File: src/rtl/apb_cmd_master.sv
// APB3 initiator: turns a valid/ready command stream into single APB transfers, one at a time.
// Define APB_MASTER_TIMEOUT_EN to abort ACCESS phases that wait longer than TIMEOUT_CYCLES.
module apb_cmd_master #(
  parameter int unsigned ADDR_W         = 32,
  parameter int unsigned DATA_W         = 32,
  parameter int unsigned TIMEOUT_CYCLES = 255
) (
  input  logic              clk,
  input  logic              reset,
  input  logic              cmd_valid,
  output logic              cmd_ready,
  input  logic              cmd_write,
  input  logic [ADDR_W-1:0] cmd_addr,
  input  logic [DATA_W-1:0] cmd_wdata,
  output logic              rsp_valid,
  input  logic              rsp_ready,
  output logic [DATA_W-1:0] rsp_rdata,
  output logic              rsp_err,
  output logic              rsp_timeout,
  output logic              psel,
  output logic              penable,
  output logic [ADDR_W-1:0] paddr,
  output logic              pwrite,
  output logic [DATA_W-1:0] pwdata,
  input  logic [DATA_W-1:0] prdata,
  input  logic              pready,
  input  logic              pslverr
);

  typedef enum logic [1:0] {StIdle, StSetup, StAccess, StResp} state_e;

  state_e state;

`ifdef APB_MASTER_TIMEOUT_EN
  localparam int unsigned CntW = $clog2(TIMEOUT_CYCLES + 1);
  logic [CntW-1:0] tmo_cnt;
`endif

  // Only unregistered output: new commands are taken only in IDLE and never during reset.
  assign cmd_ready = (state == StIdle) && !reset;

  always_ff @(posedge clk) begin
    if (reset) begin
      state       <= StIdle;
      rsp_valid   <= 1'b0;
      rsp_rdata   <= '0;
      rsp_err     <= 1'b0;
      rsp_timeout <= 1'b0;
      psel        <= 1'b0;
      penable     <= 1'b0;
      paddr       <= '0;
      pwrite      <= 1'b0;
      pwdata      <= '0;
`ifdef APB_MASTER_TIMEOUT_EN
      tmo_cnt     <= '0;
`endif
    end else begin
      unique case (state)
        StIdle: begin
          if (cmd_valid) begin
            paddr  <= cmd_addr;
            pwrite <= cmd_write;
            pwdata <= cmd_wdata;
            psel   <= 1'b1;
            state  <= StSetup;
          end
        end
        StSetup: begin
          penable <= 1'b1;
          state   <= StAccess;
`ifdef APB_MASTER_TIMEOUT_EN
          tmo_cnt <= '0;
`endif
        end
        StAccess: begin
          // pready wins over a timeout that would expire in the same cycle.
          if (pready) begin
            rsp_rdata   <= pwrite ? '0 : prdata;
            rsp_err     <= pslverr;
            rsp_timeout <= 1'b0;
            psel        <= 1'b0;
            penable     <= 1'b0;
            rsp_valid   <= 1'b1;
            state       <= StResp;
          end
`ifdef APB_MASTER_TIMEOUT_EN
          else if (tmo_cnt == CntW'(TIMEOUT_CYCLES - 1)) begin
            rsp_rdata   <= '0;
            rsp_err     <= 1'b1;
            rsp_timeout <= 1'b1;
            psel        <= 1'b0;
            penable     <= 1'b0;
            rsp_valid   <= 1'b1;
            state       <= StResp;
          end else begin
            tmo_cnt <= tmo_cnt + 1'b1;
          end
`endif
        end
        StResp: begin
          if (rsp_ready) begin
            rsp_valid <= 1'b0;
            state     <= StIdle;
          end
        end
        default: state <= StIdle;
      endcase
    end
  end

endmodule

File: config.mk
export PLATFORM = asap7
export DESIGN_NAME = apb_cmd_master
export DESIGN_NICKNAME = d
export VERILOG_FILES = /design/src/rtl/apb_cmd_master.sv
export SDC_FILE = /design/constraint.sdc
export NUM_CORES = 1
export LEC_CHECK = 0
export BUFFER_PORTS_ARGS = -buffer_cell BUFx2_ASAP7_75t_R
export CORE_MARGIN = 2
export CORE_UTILIZATION = 51
export CORNER = WC
export DETAILED_ROUTE_END_ITERATION = 16
export GPL_TIMING_DRIVEN = 0
export MAX_ROUTING_LAYER = M5
export PLACE_DENSITY = 0.82
export SYNTH_ARGS = -nofsm -noshare
export SYNTH_HDL_FRONTEND = slang
export SYNTH_SLANG_ARGS = --single-unit
File: constraint.sdc
# times in ps, capacitances in fF
create_clock -name clk -period 410 [get_ports clk]
set_clock_uncertainty 10 [all_clocks]
set_input_delay 20.5 -clock clk [delete_from_list [all_inputs] [get_ports clk]]
set_output_delay 20.5 -clock clk [all_outputs]
set_load 1 [all_outputs]
==> results.cfg, run 1 <==
[routing]
ant_nets = 0
dr_wl_m3_um = 913
drtIter0Drc = 181
drt_wl_total_um = 2010
wl_per_cell_um = 1.98
vias_per_cell = 6.15
topRoutingLayerUsed = M5
num_vias = 6231
first_pass_iters = 3
remaining_drc_errors = 0
route.m4.wl_um = 212
wl_m2_um = 716

[clock_tree]
clkTransAtPathRegs_ps = 47
cts_buffer_depth = 2
ctsResizeCount = 0
ctsHtreeMaxLevel = 3
cts_tree = built
ctsRootBufferMaster = BUFx4
cts_buffers = 9
clkLatencyLatePin_ps = 98
cts.sinks = 103

[power_and_ir_drop]
p_clk_share_pct = 26.5
pwr-share-comb_pct = 27.6
p_sw_uw = 163
vdd_ir_drop_max_mv = 2.55
p_per_area_nw_per_um2 = 6010
switching_share_pct = 27.3
p_seq_share_pct = 45.9
p_int_uw = 433
leakage_uw = 1.31

[place]
pre_cts_slack_ps = 40.2
place.gp.congestion = 0.634
port_buffers = 203
place_hpwl_um = 1480
placedInstanceArea_um2 = 89.2

[setup_path]
cp-start-kind = flip-flop
crit_type = flip-flop to flip-flop
endpoint_kind = flip-flop
crit_arrival_ps = 448
r2r_cells = 6
cp.required_ps = 479
crit_path_max_fanout = 10

[synthesis]
ys_ff_latch = 103
syn_area_per_cell_um2 = 0.120
syn_inst = 601
yosysWarnings = 1
ys_types = 23
syn_nets = 704
yosysSeqAreaShare_pct = 41.8
synthesis.area_um2 = 71.9

[die]
die-height_um = 15.9
pin_count = 206
die_w_um = 15.9
core_area_um2 = 137
initial_core_util_pct = 52.6
die-area_um2 = 252
rows = 43

[sta]
tns_ps = 0
setup_slack_ps = 30.4
drv_slew = 0
setup_viol = 0
finalCritPeriodShare_pct = 92.6
worstMarginPinSlew_ps = 92.5
finalCriticalPeriod_ps = 380
final-hold-violation-count = 0
slew_headroom_pct = 71.1
rsz0062_at_grt = no
whs_ps = 8.27
max_freq_mhz = 2630

[worst_hold_path]
worstHoldPathCells = 4
hp-class = input pin to flip-flop

[flow_run]
cap_violations = 0

[final_layout]
design_area_um2 = 99.3
antenna_cells = 0
drive_gt1_share_pct = 58.6
nNetsFinal = 1025
fin_util_pct = 72.7
area.growth.synth_to_final_pct = 38.1

[global_route]
grt-ovfl-total = 0
grt_pass1_wl_um = 3020
grt.total_usage_pct = 12.3
grt_pass1_vias = 6101
grt_max_degree = 18

[run_status]
status = complete, no violations
metrics by stage:
stage	instances	total power [µW]
4_1_cts	1011	598
5_1_grt	1013	614
2_1_floorplan	601	386
3_5_place_dp	890	433
6_report	1013	597
3_3_place_gp	890	431
cell usage in the layout (no fill, tap or decap), types with 3 or more instances in the layout:
master    count
DFFHQNx1    103
BUFx4f        5
AND5x1       33
AO21x1       36
AND2x2       32
OA211x2      66
BUFx2       384
BUFx4         9
BUFx3        31
INVx1       104
NOR2x1       35
BUFx12f       3
NAND2x1      68
metal layers:
layer / track usage (%) / up-vias
M1: - / 2503
M6: - / 0
M3: 18.4 / 422
M5: 5.03 / 0
M4: 3.14 / 136
M7: - / -
M2: 19.8 / 3170
sequential cells by signal, summed over array words and instances (netlist names):
signal / count
paddr: 32
pwdata: 32
rsp_rdata: 32
state: 2
penable: 1
psel: 1
pwrite: 1
rsp_err: 1
rsp_valid: 1
Yosys cell counts:
library cell  number  share of area (%)
INVx1            104                6.3
BUFx6f             2               0.41
DFFHQNx1         103                 42
OA211x2           66                 11
NAND3x2            1               0.41
OR3x1              1               0.12
AOI21x1            1               0.16
AND2x2            32                3.9
TIELOx1            1              0.061
INVx2              1              0.081
BUFx2             75                7.6
NOR2x1            35                4.3
BUFx4f             4               0.65
AND3x1             1               0.12
NAND2x1           68                8.3
AO21x1            36                4.4
BUFx12f            3                1.1
AO32x1             1               0.16
OA31x2             1               0.30
OA21x2             1               0.14
BUFx3             30                3.6
OR2x2              1               0.12
AND5x1            33                5.4
kinds of logic after synthesis:
logic type,count (synthesis),synth area share [%]
buf+inv,219,19.8
flops,103,41.8
compound gates,106,15.8
simple gates,172,22.5
other cells,1,0.0608
worst max-delay path, cell delays in order, from the launching register on:
cell	delay, ps
DFFHQNx1	96
BUFx3	41
NAND3x2	44
BUFx12f	46
BUFx2	48
OA211x2	49
BUFx3	25
area by class of cell:
| class | instances | area, µm² |
|---|---|---|
| Inverter | 105 | 4.61 |
| Multi-Input combinational cell | 278 | 27.6 |
| Clock inverter | 4 | 0.365 |
| Tap cell | 86 | 2.51 |
| Clock buffer | 12 | 1.91 |
| Timing Repair Buffer | 310 | 22.6 |
| Sequential cell | 103 | 30.0 |
| Buffer | 114 | 9.64 |
| Fill cell | 661 | 37.3 |
| Tie cell | 1 | 0.0437 |
power by group through the flow:
| stage | logic [µW] | clock network (µW) | registers [µW] |
|---|---|---|---|
| after floorplan | 104 | 0 | 282 |
| after global routing | 173 | 166 | 275 |
| final | 165 | 158 | 274 |
| after detailed placement | 150 | 0 | 284 |
| after CTS | 164 | 160 | 274 |
| after global placement | 148 | 0 | 283 |
final timing paths:
check	startpoint	end	slack, ps
setup / recovery	state[0]	paddr[20]	30
setup reg to reg	state[0]	paddr[20]	30
hold reg to reg	rsp_rdata[10]	rsp_rdata[10]	99
hold / removal	prdata[30]	rsp_rdata[30]	8
repair_timing:
item,in CTS,in global routing
hold buffers,105,0
hold endpoints to repair,102,0
setup endpoints to repair,0,1
setup buffers,0,2
Note: power is estimated with default switching activity, not from simulation.
==> inputs of run 2 (changes only) <==
--- a/config.mk
+++ b/config.mk
@@ -5,14 +5,15 @@
 export SDC_FILE = /design/constraint.sdc
 export NUM_CORES = 1
 export LEC_CHECK = 0
+export ABC_AREA = 1
 export BUFFER_PORTS_ARGS = -buffer_cell BUFx2_ASAP7_75t_R
 export CORE_MARGIN = 2
-export CORE_UTILIZATION = 51
+export CORE_UTILIZATION = 53
 export CORNER = WC
 export DETAILED_ROUTE_END_ITERATION = 16
 export GPL_TIMING_DRIVEN = 0
 export MAX_ROUTING_LAYER = M5
-export PLACE_DENSITY = 0.82
+export PLACE_DENSITY = 0.83
 export SYNTH_ARGS = -nofsm -noshare
 export SYNTH_HDL_FRONTEND = slang
 export SYNTH_SLANG_ARGS = --single-unit
==> results.cfg, run 2 <==
[run_status]
status = complete, no violations

[power_and_ir_drop]
leakage_uw = 1.55
vdd_ir_drop_max_mv = 2.11
p_per_area_nw_per_um2 = 5670

[routing]
drt_wl_total_um = 2380
wl_per_cell_um = 2.02
route.m4.wl_um = 237
first_pass_iters = 4
remaining_drc_errors = 0
drtIter0Drc = 98
ant_nets = 0
num_vias = 7010
dr_wl_m3_um = 1210
wl_m2_um = 767
vias_per_cell = 5.95

[final_layout]
n_fill_cell = 630
antenna_cells = 0
area.growth.synth_to_final_pct = 46.3
final_cells = 1178
final_common_cell = BUFx2
layout_common_cells = 490 x BUFx2, 103 x DFFHQNx1, 101 x INVx1, 101 x OAI21x1, 73 x AND2x2
drive_gt1_share_pct = 64.5
nNetsFinal = 1186
top_regs = paddr x32, pwdata x32, rsp_rdata x32

[setup_path]
crit_arrival_ps = 337
cp.required_ps = 380
crit_type = flip-flop to output pin
endpoint_kind = output pin
r2r_start = state[0]
r2r-end = paddr[15]
crit_path_max_fanout = 10
reg2reg_slack_ps = 50
cp-start-kind = flip-flop
r2r_cells = 7

[worst_hold_path]
hold_end = rsp_rdata[2]
hp-start = prdata[2]
worstHoldPathCells = 5
hp-class = input pin to flip-flop

[place]
port_buffers = 203
place_hpwl_um = 1550
place.gp.congestion = 0.622
dp.cells = 894

[sta]
worstMarginPinSlew_ps = 108
slew_headroom_pct = 66.3
finalCriticalPeriod_ps = 367
finalCritPeriodShare_pct = 89.5
rsz0062_at_grt = no
tns_ps = 0
drv_slew = 0
final-hold-violation-count = 0
setup_viol = 0
max_freq_mhz = 2720

[synthesis]
ys_ff_latch = 103
syn_area_per_cell_um2 = 0.140
synth_top_area_share_pct = 35.7
yosysSeqAreaShare_pct = 35.7
synth_top_cells_by_count = 103 x DFFHQNx1, 101 x INVx1, 101 x OAI21x1, 73 x AND2x2, 66 x NOR2x2
synthTopCellsByArea = DFFHQNx1 36%, OAI21x1 14%, NOR2x2 11%
synth_ff_type = DFFHQNx1
yosys.area.top_type = DFFHQNx1
syn_inst = 599
synthesis.area_um2 = 84.0
yosysMostFrequentCell = DFFHQNx1
syn_nets = 702
synthArstFlopShare_pct = 0
yosysWarnings = 1
ys_types = 23

[clock_tree]
clkTransAtPathRegs_ps = 43
cts_buffers = 9
cts_tree = built
ctsHtreeMaxLevel = 3
ctsRootBufferMaster = BUFx4
cts_buffer_depth = 2
ctsResizeCount = 0
cts_setup_buffers = 0
cts.sinks = 103
clkLatencyLatePin_ps = 95

[die]
pin_count = 206
die-area_um2 = 275
initial_core_util_pct = 54.0
core_area_um2 = 156
die_w_um = 16.6
rows = 46
die-height_um = 16.6

[flow_run]
cap_violations = 0

[global_route]
grt_max_degree = 16
grt.total_usage_pct = 12.9
grt_pass1_wl_um = 3500
grt-ovfl-total = 0
grt_pass1_vias = 6710
run 2: changes by cell type after synthesis, sizes merged, moves of 33 or more:
cell,previous run,this run
AND5,33,0
NOR2,35,69
AND2,32,97
AOI21,1,36
NAND2,68,7
BUF,114,44
AO21,36,0
OAI21,0,101
OA211,66,0
NAND3,1,34
run 2: through the flow:
stage	hold WS [ps]	cell area, µm²	total power (µW)	setup WS [ps]	util (%)
final	4.39	123	697	42.9	79.0
after detailed placement	52.5	102	524	83.7	65.2
after floorplan	23.0	84.0	469	104	-
after global placement	51.8	102	520	86.2	65.2
after CTS	-57.0	117	680	39.5	75.0
after global routing	1.06	123	716	28.3	79.0
run 2: logic make-up after synthesis:
| logic type | after synthesis | synth area share (%) |
|---|---|---|
| simple gates | 208 | 31.1 |
| buf+inv | 149 | 13.9 |
| compound gates | 138 | 19.2 |
| flops | 103 | 35.7 |
| other cells | 1 | 0.0520 |
run 2: what timing repair did:
action	CTS	global route
endpoints found under the hold margin	102	41
hold buffers	183	87
setup endpoints to repair	0	0
run 2: final cells by class:
cell class / instances / area, µm² / share of cell area, %
tie: 1 / 0.0437 / 0.0356
clock inverter: 2 / 0.146 / 0.119
tap: 92 / 2.68 / 2.18
sequential: 103 / 30.0 / 24.4
timing repair buffer: 473 / 34.5 / 28.0
buffer: 44 / 7.00 / 5.69
inverter: 105 / 4.72 / 3.84
clock buffer: 12 / 1.63 / 1.33
multi-input combinational: 346 / 42.2 / 34.3
run 2: metal layers:
layer  share of wire [%]  vias to the layer above  track usage [%]
M4                    10                      149             4.39
M2                    32                     3640             18.1
M1                     -                     2788                -
M6                     0                        0                -
M7                     0                        -                -
M3                    51                      433             20.9
M5                   6.7                        0             4.88
run 2: critical path: stages, from the launching register on:
cell	delay, ps
DFFHQNx1	115
BUFx2	67
INVx1	25
BUFx2	35
run 2: worst max-delay path by stage:
stage / cells after the start / from / end / slack [ps]
3_5_place_dp: 6 / state[0] / paddr[26] / 84
2_1_floorplan: 6 / state[0] / paddr[31] / 104
5_1_grt: 3 / pwrite / pwrite / 28
4_1_cts: 3 / pwrite / pwrite / 39
3_3_place_gp: 6 / state[1] / paddr[28] / 86
6_report: 3 / pwrite / pwrite / 43
run 2: power by group:
group          switching [µW]  leakage, µW  internal (µW)
combinational             131         1.24            146
sequential               12.7        0.279            265
clock                    78.3       0.0321           61.7
==> inputs of run 3 (changes only) <==
--- a/config.mk
+++ b/config.mk
@@ -7,6 +7,7 @@
 export LEC_CHECK = 0
 export ABC_AREA = 1
 export BUFFER_PORTS_ARGS = -buffer_cell BUFx2_ASAP7_75t_R
+export CORE_ASPECT_RATIO = 0.75
 export CORE_MARGIN = 2
 export CORE_UTILIZATION = 53
 export CORNER = WC
==> results.cfg, run 3 (synthesis results as in run 2) <==
[setup_path]
path_buf_inv = 5
r2r_start = state[0]
crit_type = flip-flop to flip-flop
cp_slowest_cell = DFFHQNx1
worstPathCellList = BUFx12f > INVx4 > NOR2x2 > BUFx12f > NAND3x1 > BUFx2 > AOI21x1 > BUFx2
crit_path_max_incr_delay_ps = 99
crit_family = buffers and inverters
r2r_cells = 8
cp.required_ps = 478
reg2reg_slack_ps = 28
crit_arrival_ps = 450
cp-start-kind = flip-flop
crit_path_max_fanout = 10
endpoint_kind = flip-flop
r2r-end = rsp_rdata[9]

[final_layout]
top_regs = paddr x32, pwdata x32, rsp_rdata x32
layout_common_cells = 497 x BUFx2, 103 x DFFHQNx1, 101 x INVx1, 101 x OAI21x1, 73 x AND2x2
n_fill_cell = 600
design_area_um2 = 123
final_common_cell = BUFx2
antenna_cells = 0
final_cells = 1172
nNetsFinal = 1192
area.growth.synth_to_final_pct = 46.6
drive_gt1_share_pct = 64.7

[clock_tree]
cts_setup_buffers = 0
clkLatencyLatePin_ps = 98
cts_tree = built
cts_buffer_depth = 2
cts.sinks = 103
clkTransAtPathRegs_ps = 46
ctsRootBufferMaster = BUFx4
ctsHtreeMaxLevel = 3
cts_buffers = 9
ctsResizeCount = 0

[run_status]
status = complete, no violations

[sta]
tns_ps = 0
max_freq_mhz = 2620
slew_headroom_pct = 64.6
setup_viol = 0
final-hold-violation-count = 0
finalCriticalPeriod_ps = 382
rsz0062_at_grt = no
drv_slew = 0
worstMarginPinSlew_ps = 113
finalCritPeriodShare_pct = 93.3

[place]
place_hpwl_um = 1550
place.gp.congestion = 0.603
placedInstanceArea_um2 = 101
dp.cells = 880
port_buffers = 203

[global_route]
grt.total_usage_pct = 11.9
grt_max_degree = 17
grt-ovfl-total = 0
grt_pass1_vias = 6582
grt_pass1_wl_um = 3260

[power_and_ir_drop]
leakage_uw = 1.56
p_per_area_nw_per_um2 = 5670
p_int_uw = 478
p_seq_share_pct = 39.8
p_sw_uw = 220
switching_share_pct = 31.4
p_clk_share_pct = 20.6
pwr-share-comb_pct = 39.7
vdd_ir_drop_max_mv = 3.38

[routing]
first_pass_iters = 4
remaining_drc_errors = 0
wl_per_cell_um = 1.93
ant_nets = 0
vias_per_cell = 5.89
drt_wl_total_um = 2260
num_vias = 6901
drtIter0Drc = 48

[die]
die-area_um2 = 276
die-height_um = 14.9
rows = 39
die_w_um = 18.5
core_area_um2 = 152
initial_core_util_pct = 55.1
pin_count = 206

[worst_hold_path]
hp-start = rsp_ready
worstHoldPathCells = 6
hold_end = state[0]
hp-class = input pin to flip-flop

[flow_run]
cap_violations = 0
==> run 3: cell types whose count changed in the layout (fill, tap and decap cells not counted), sizes merged <==
cell	delta
INV	+1
BUF	+7
==> run 3: cell type report <==
type	count	area, µm²	share of cell area (%)
Multi-Input combinational cell	346	42.2	34.3
Timing Repair Buffer	479	34.9	28.3
Sequential cell	103	30.0	24.4
Buffer	44	7.00	5.68
Inverter	105	4.72	3.83
Tap cell	78	2.27	1.85
Clock buffer	13	1.71	1.38
Clock inverter	3	0.262	0.213
Tie cell	1	0.0437	0.0355
==> run 3: worst reg2reg max path, stage delays in order, from the launching register on <==
cell      delay, ps
DFFHQNx1         99
BUFx12f          38
INVx4            15
NOR2x2           51
BUFx12f          51
NAND3x1          20
BUFx2            32
AOI21x1          16
BUFx2            31
==> run 3: worst max-delay path by stage <==
| stage | from | end | slack, ps | cells after the start |
|---|---|---|---|---|
| after floorplan | state[0] | paddr[31] | 104 | 6 |
| after global placement | state[0] | pwrite | 86 | 6 |
| after detailed placement | state[0] | paddr[22] | 84 | 6 |
| final | state[0] | rsp_rdata[9] | 28 | 8 |
| after CTS | state[1] | cmd_ready | 40 | 4 |
| after global routing | state[0] | rsp_rdata[9] | 20 | 8 |
==> run 3: through the flow <==
| stage | setup slack (ps) | hold WS [ps] | util (%) | total power, µW |
|---|---|---|---|---|
| floorplan | 104 | 23.0 | - | 469 |
| global placement | 85.9 | 51.8 | 66.4 | 520 |
| detailed placement | 84.5 | 52.4 | 66.4 | 523 |
| CTS | 40.1 | -59.5 | 76.3 | 686 |
| global route | 19.8 | -0.239 | 80.8 | 721 |
| finish | 27.7 | 4.22 | 80.8 | 699 |
==> run 3: per-layer routing <==
layer,track usage (%),wire length (µm)
M2,16.8,734
M3,19.0,1160
M4,4.24,212
M5,4.40,155
M6,-,0
M7,-,0
==> run 3: power groups by stage <==
stage	Sequential [µW]	Clock (µW)	Combinational, µW
floorplan	286	0	183
global placement	287	0	233
detailed placement	288	0	236
CTS	278	145	263
global route	279	152	289
finish	278	144	277
==> run 3: timing repair <==
item                                    4_1_cts  5_1_grt
endpoints found under the setup margin        0        0
hold buffers                                180       96
hold endpoints to repair                    102       42
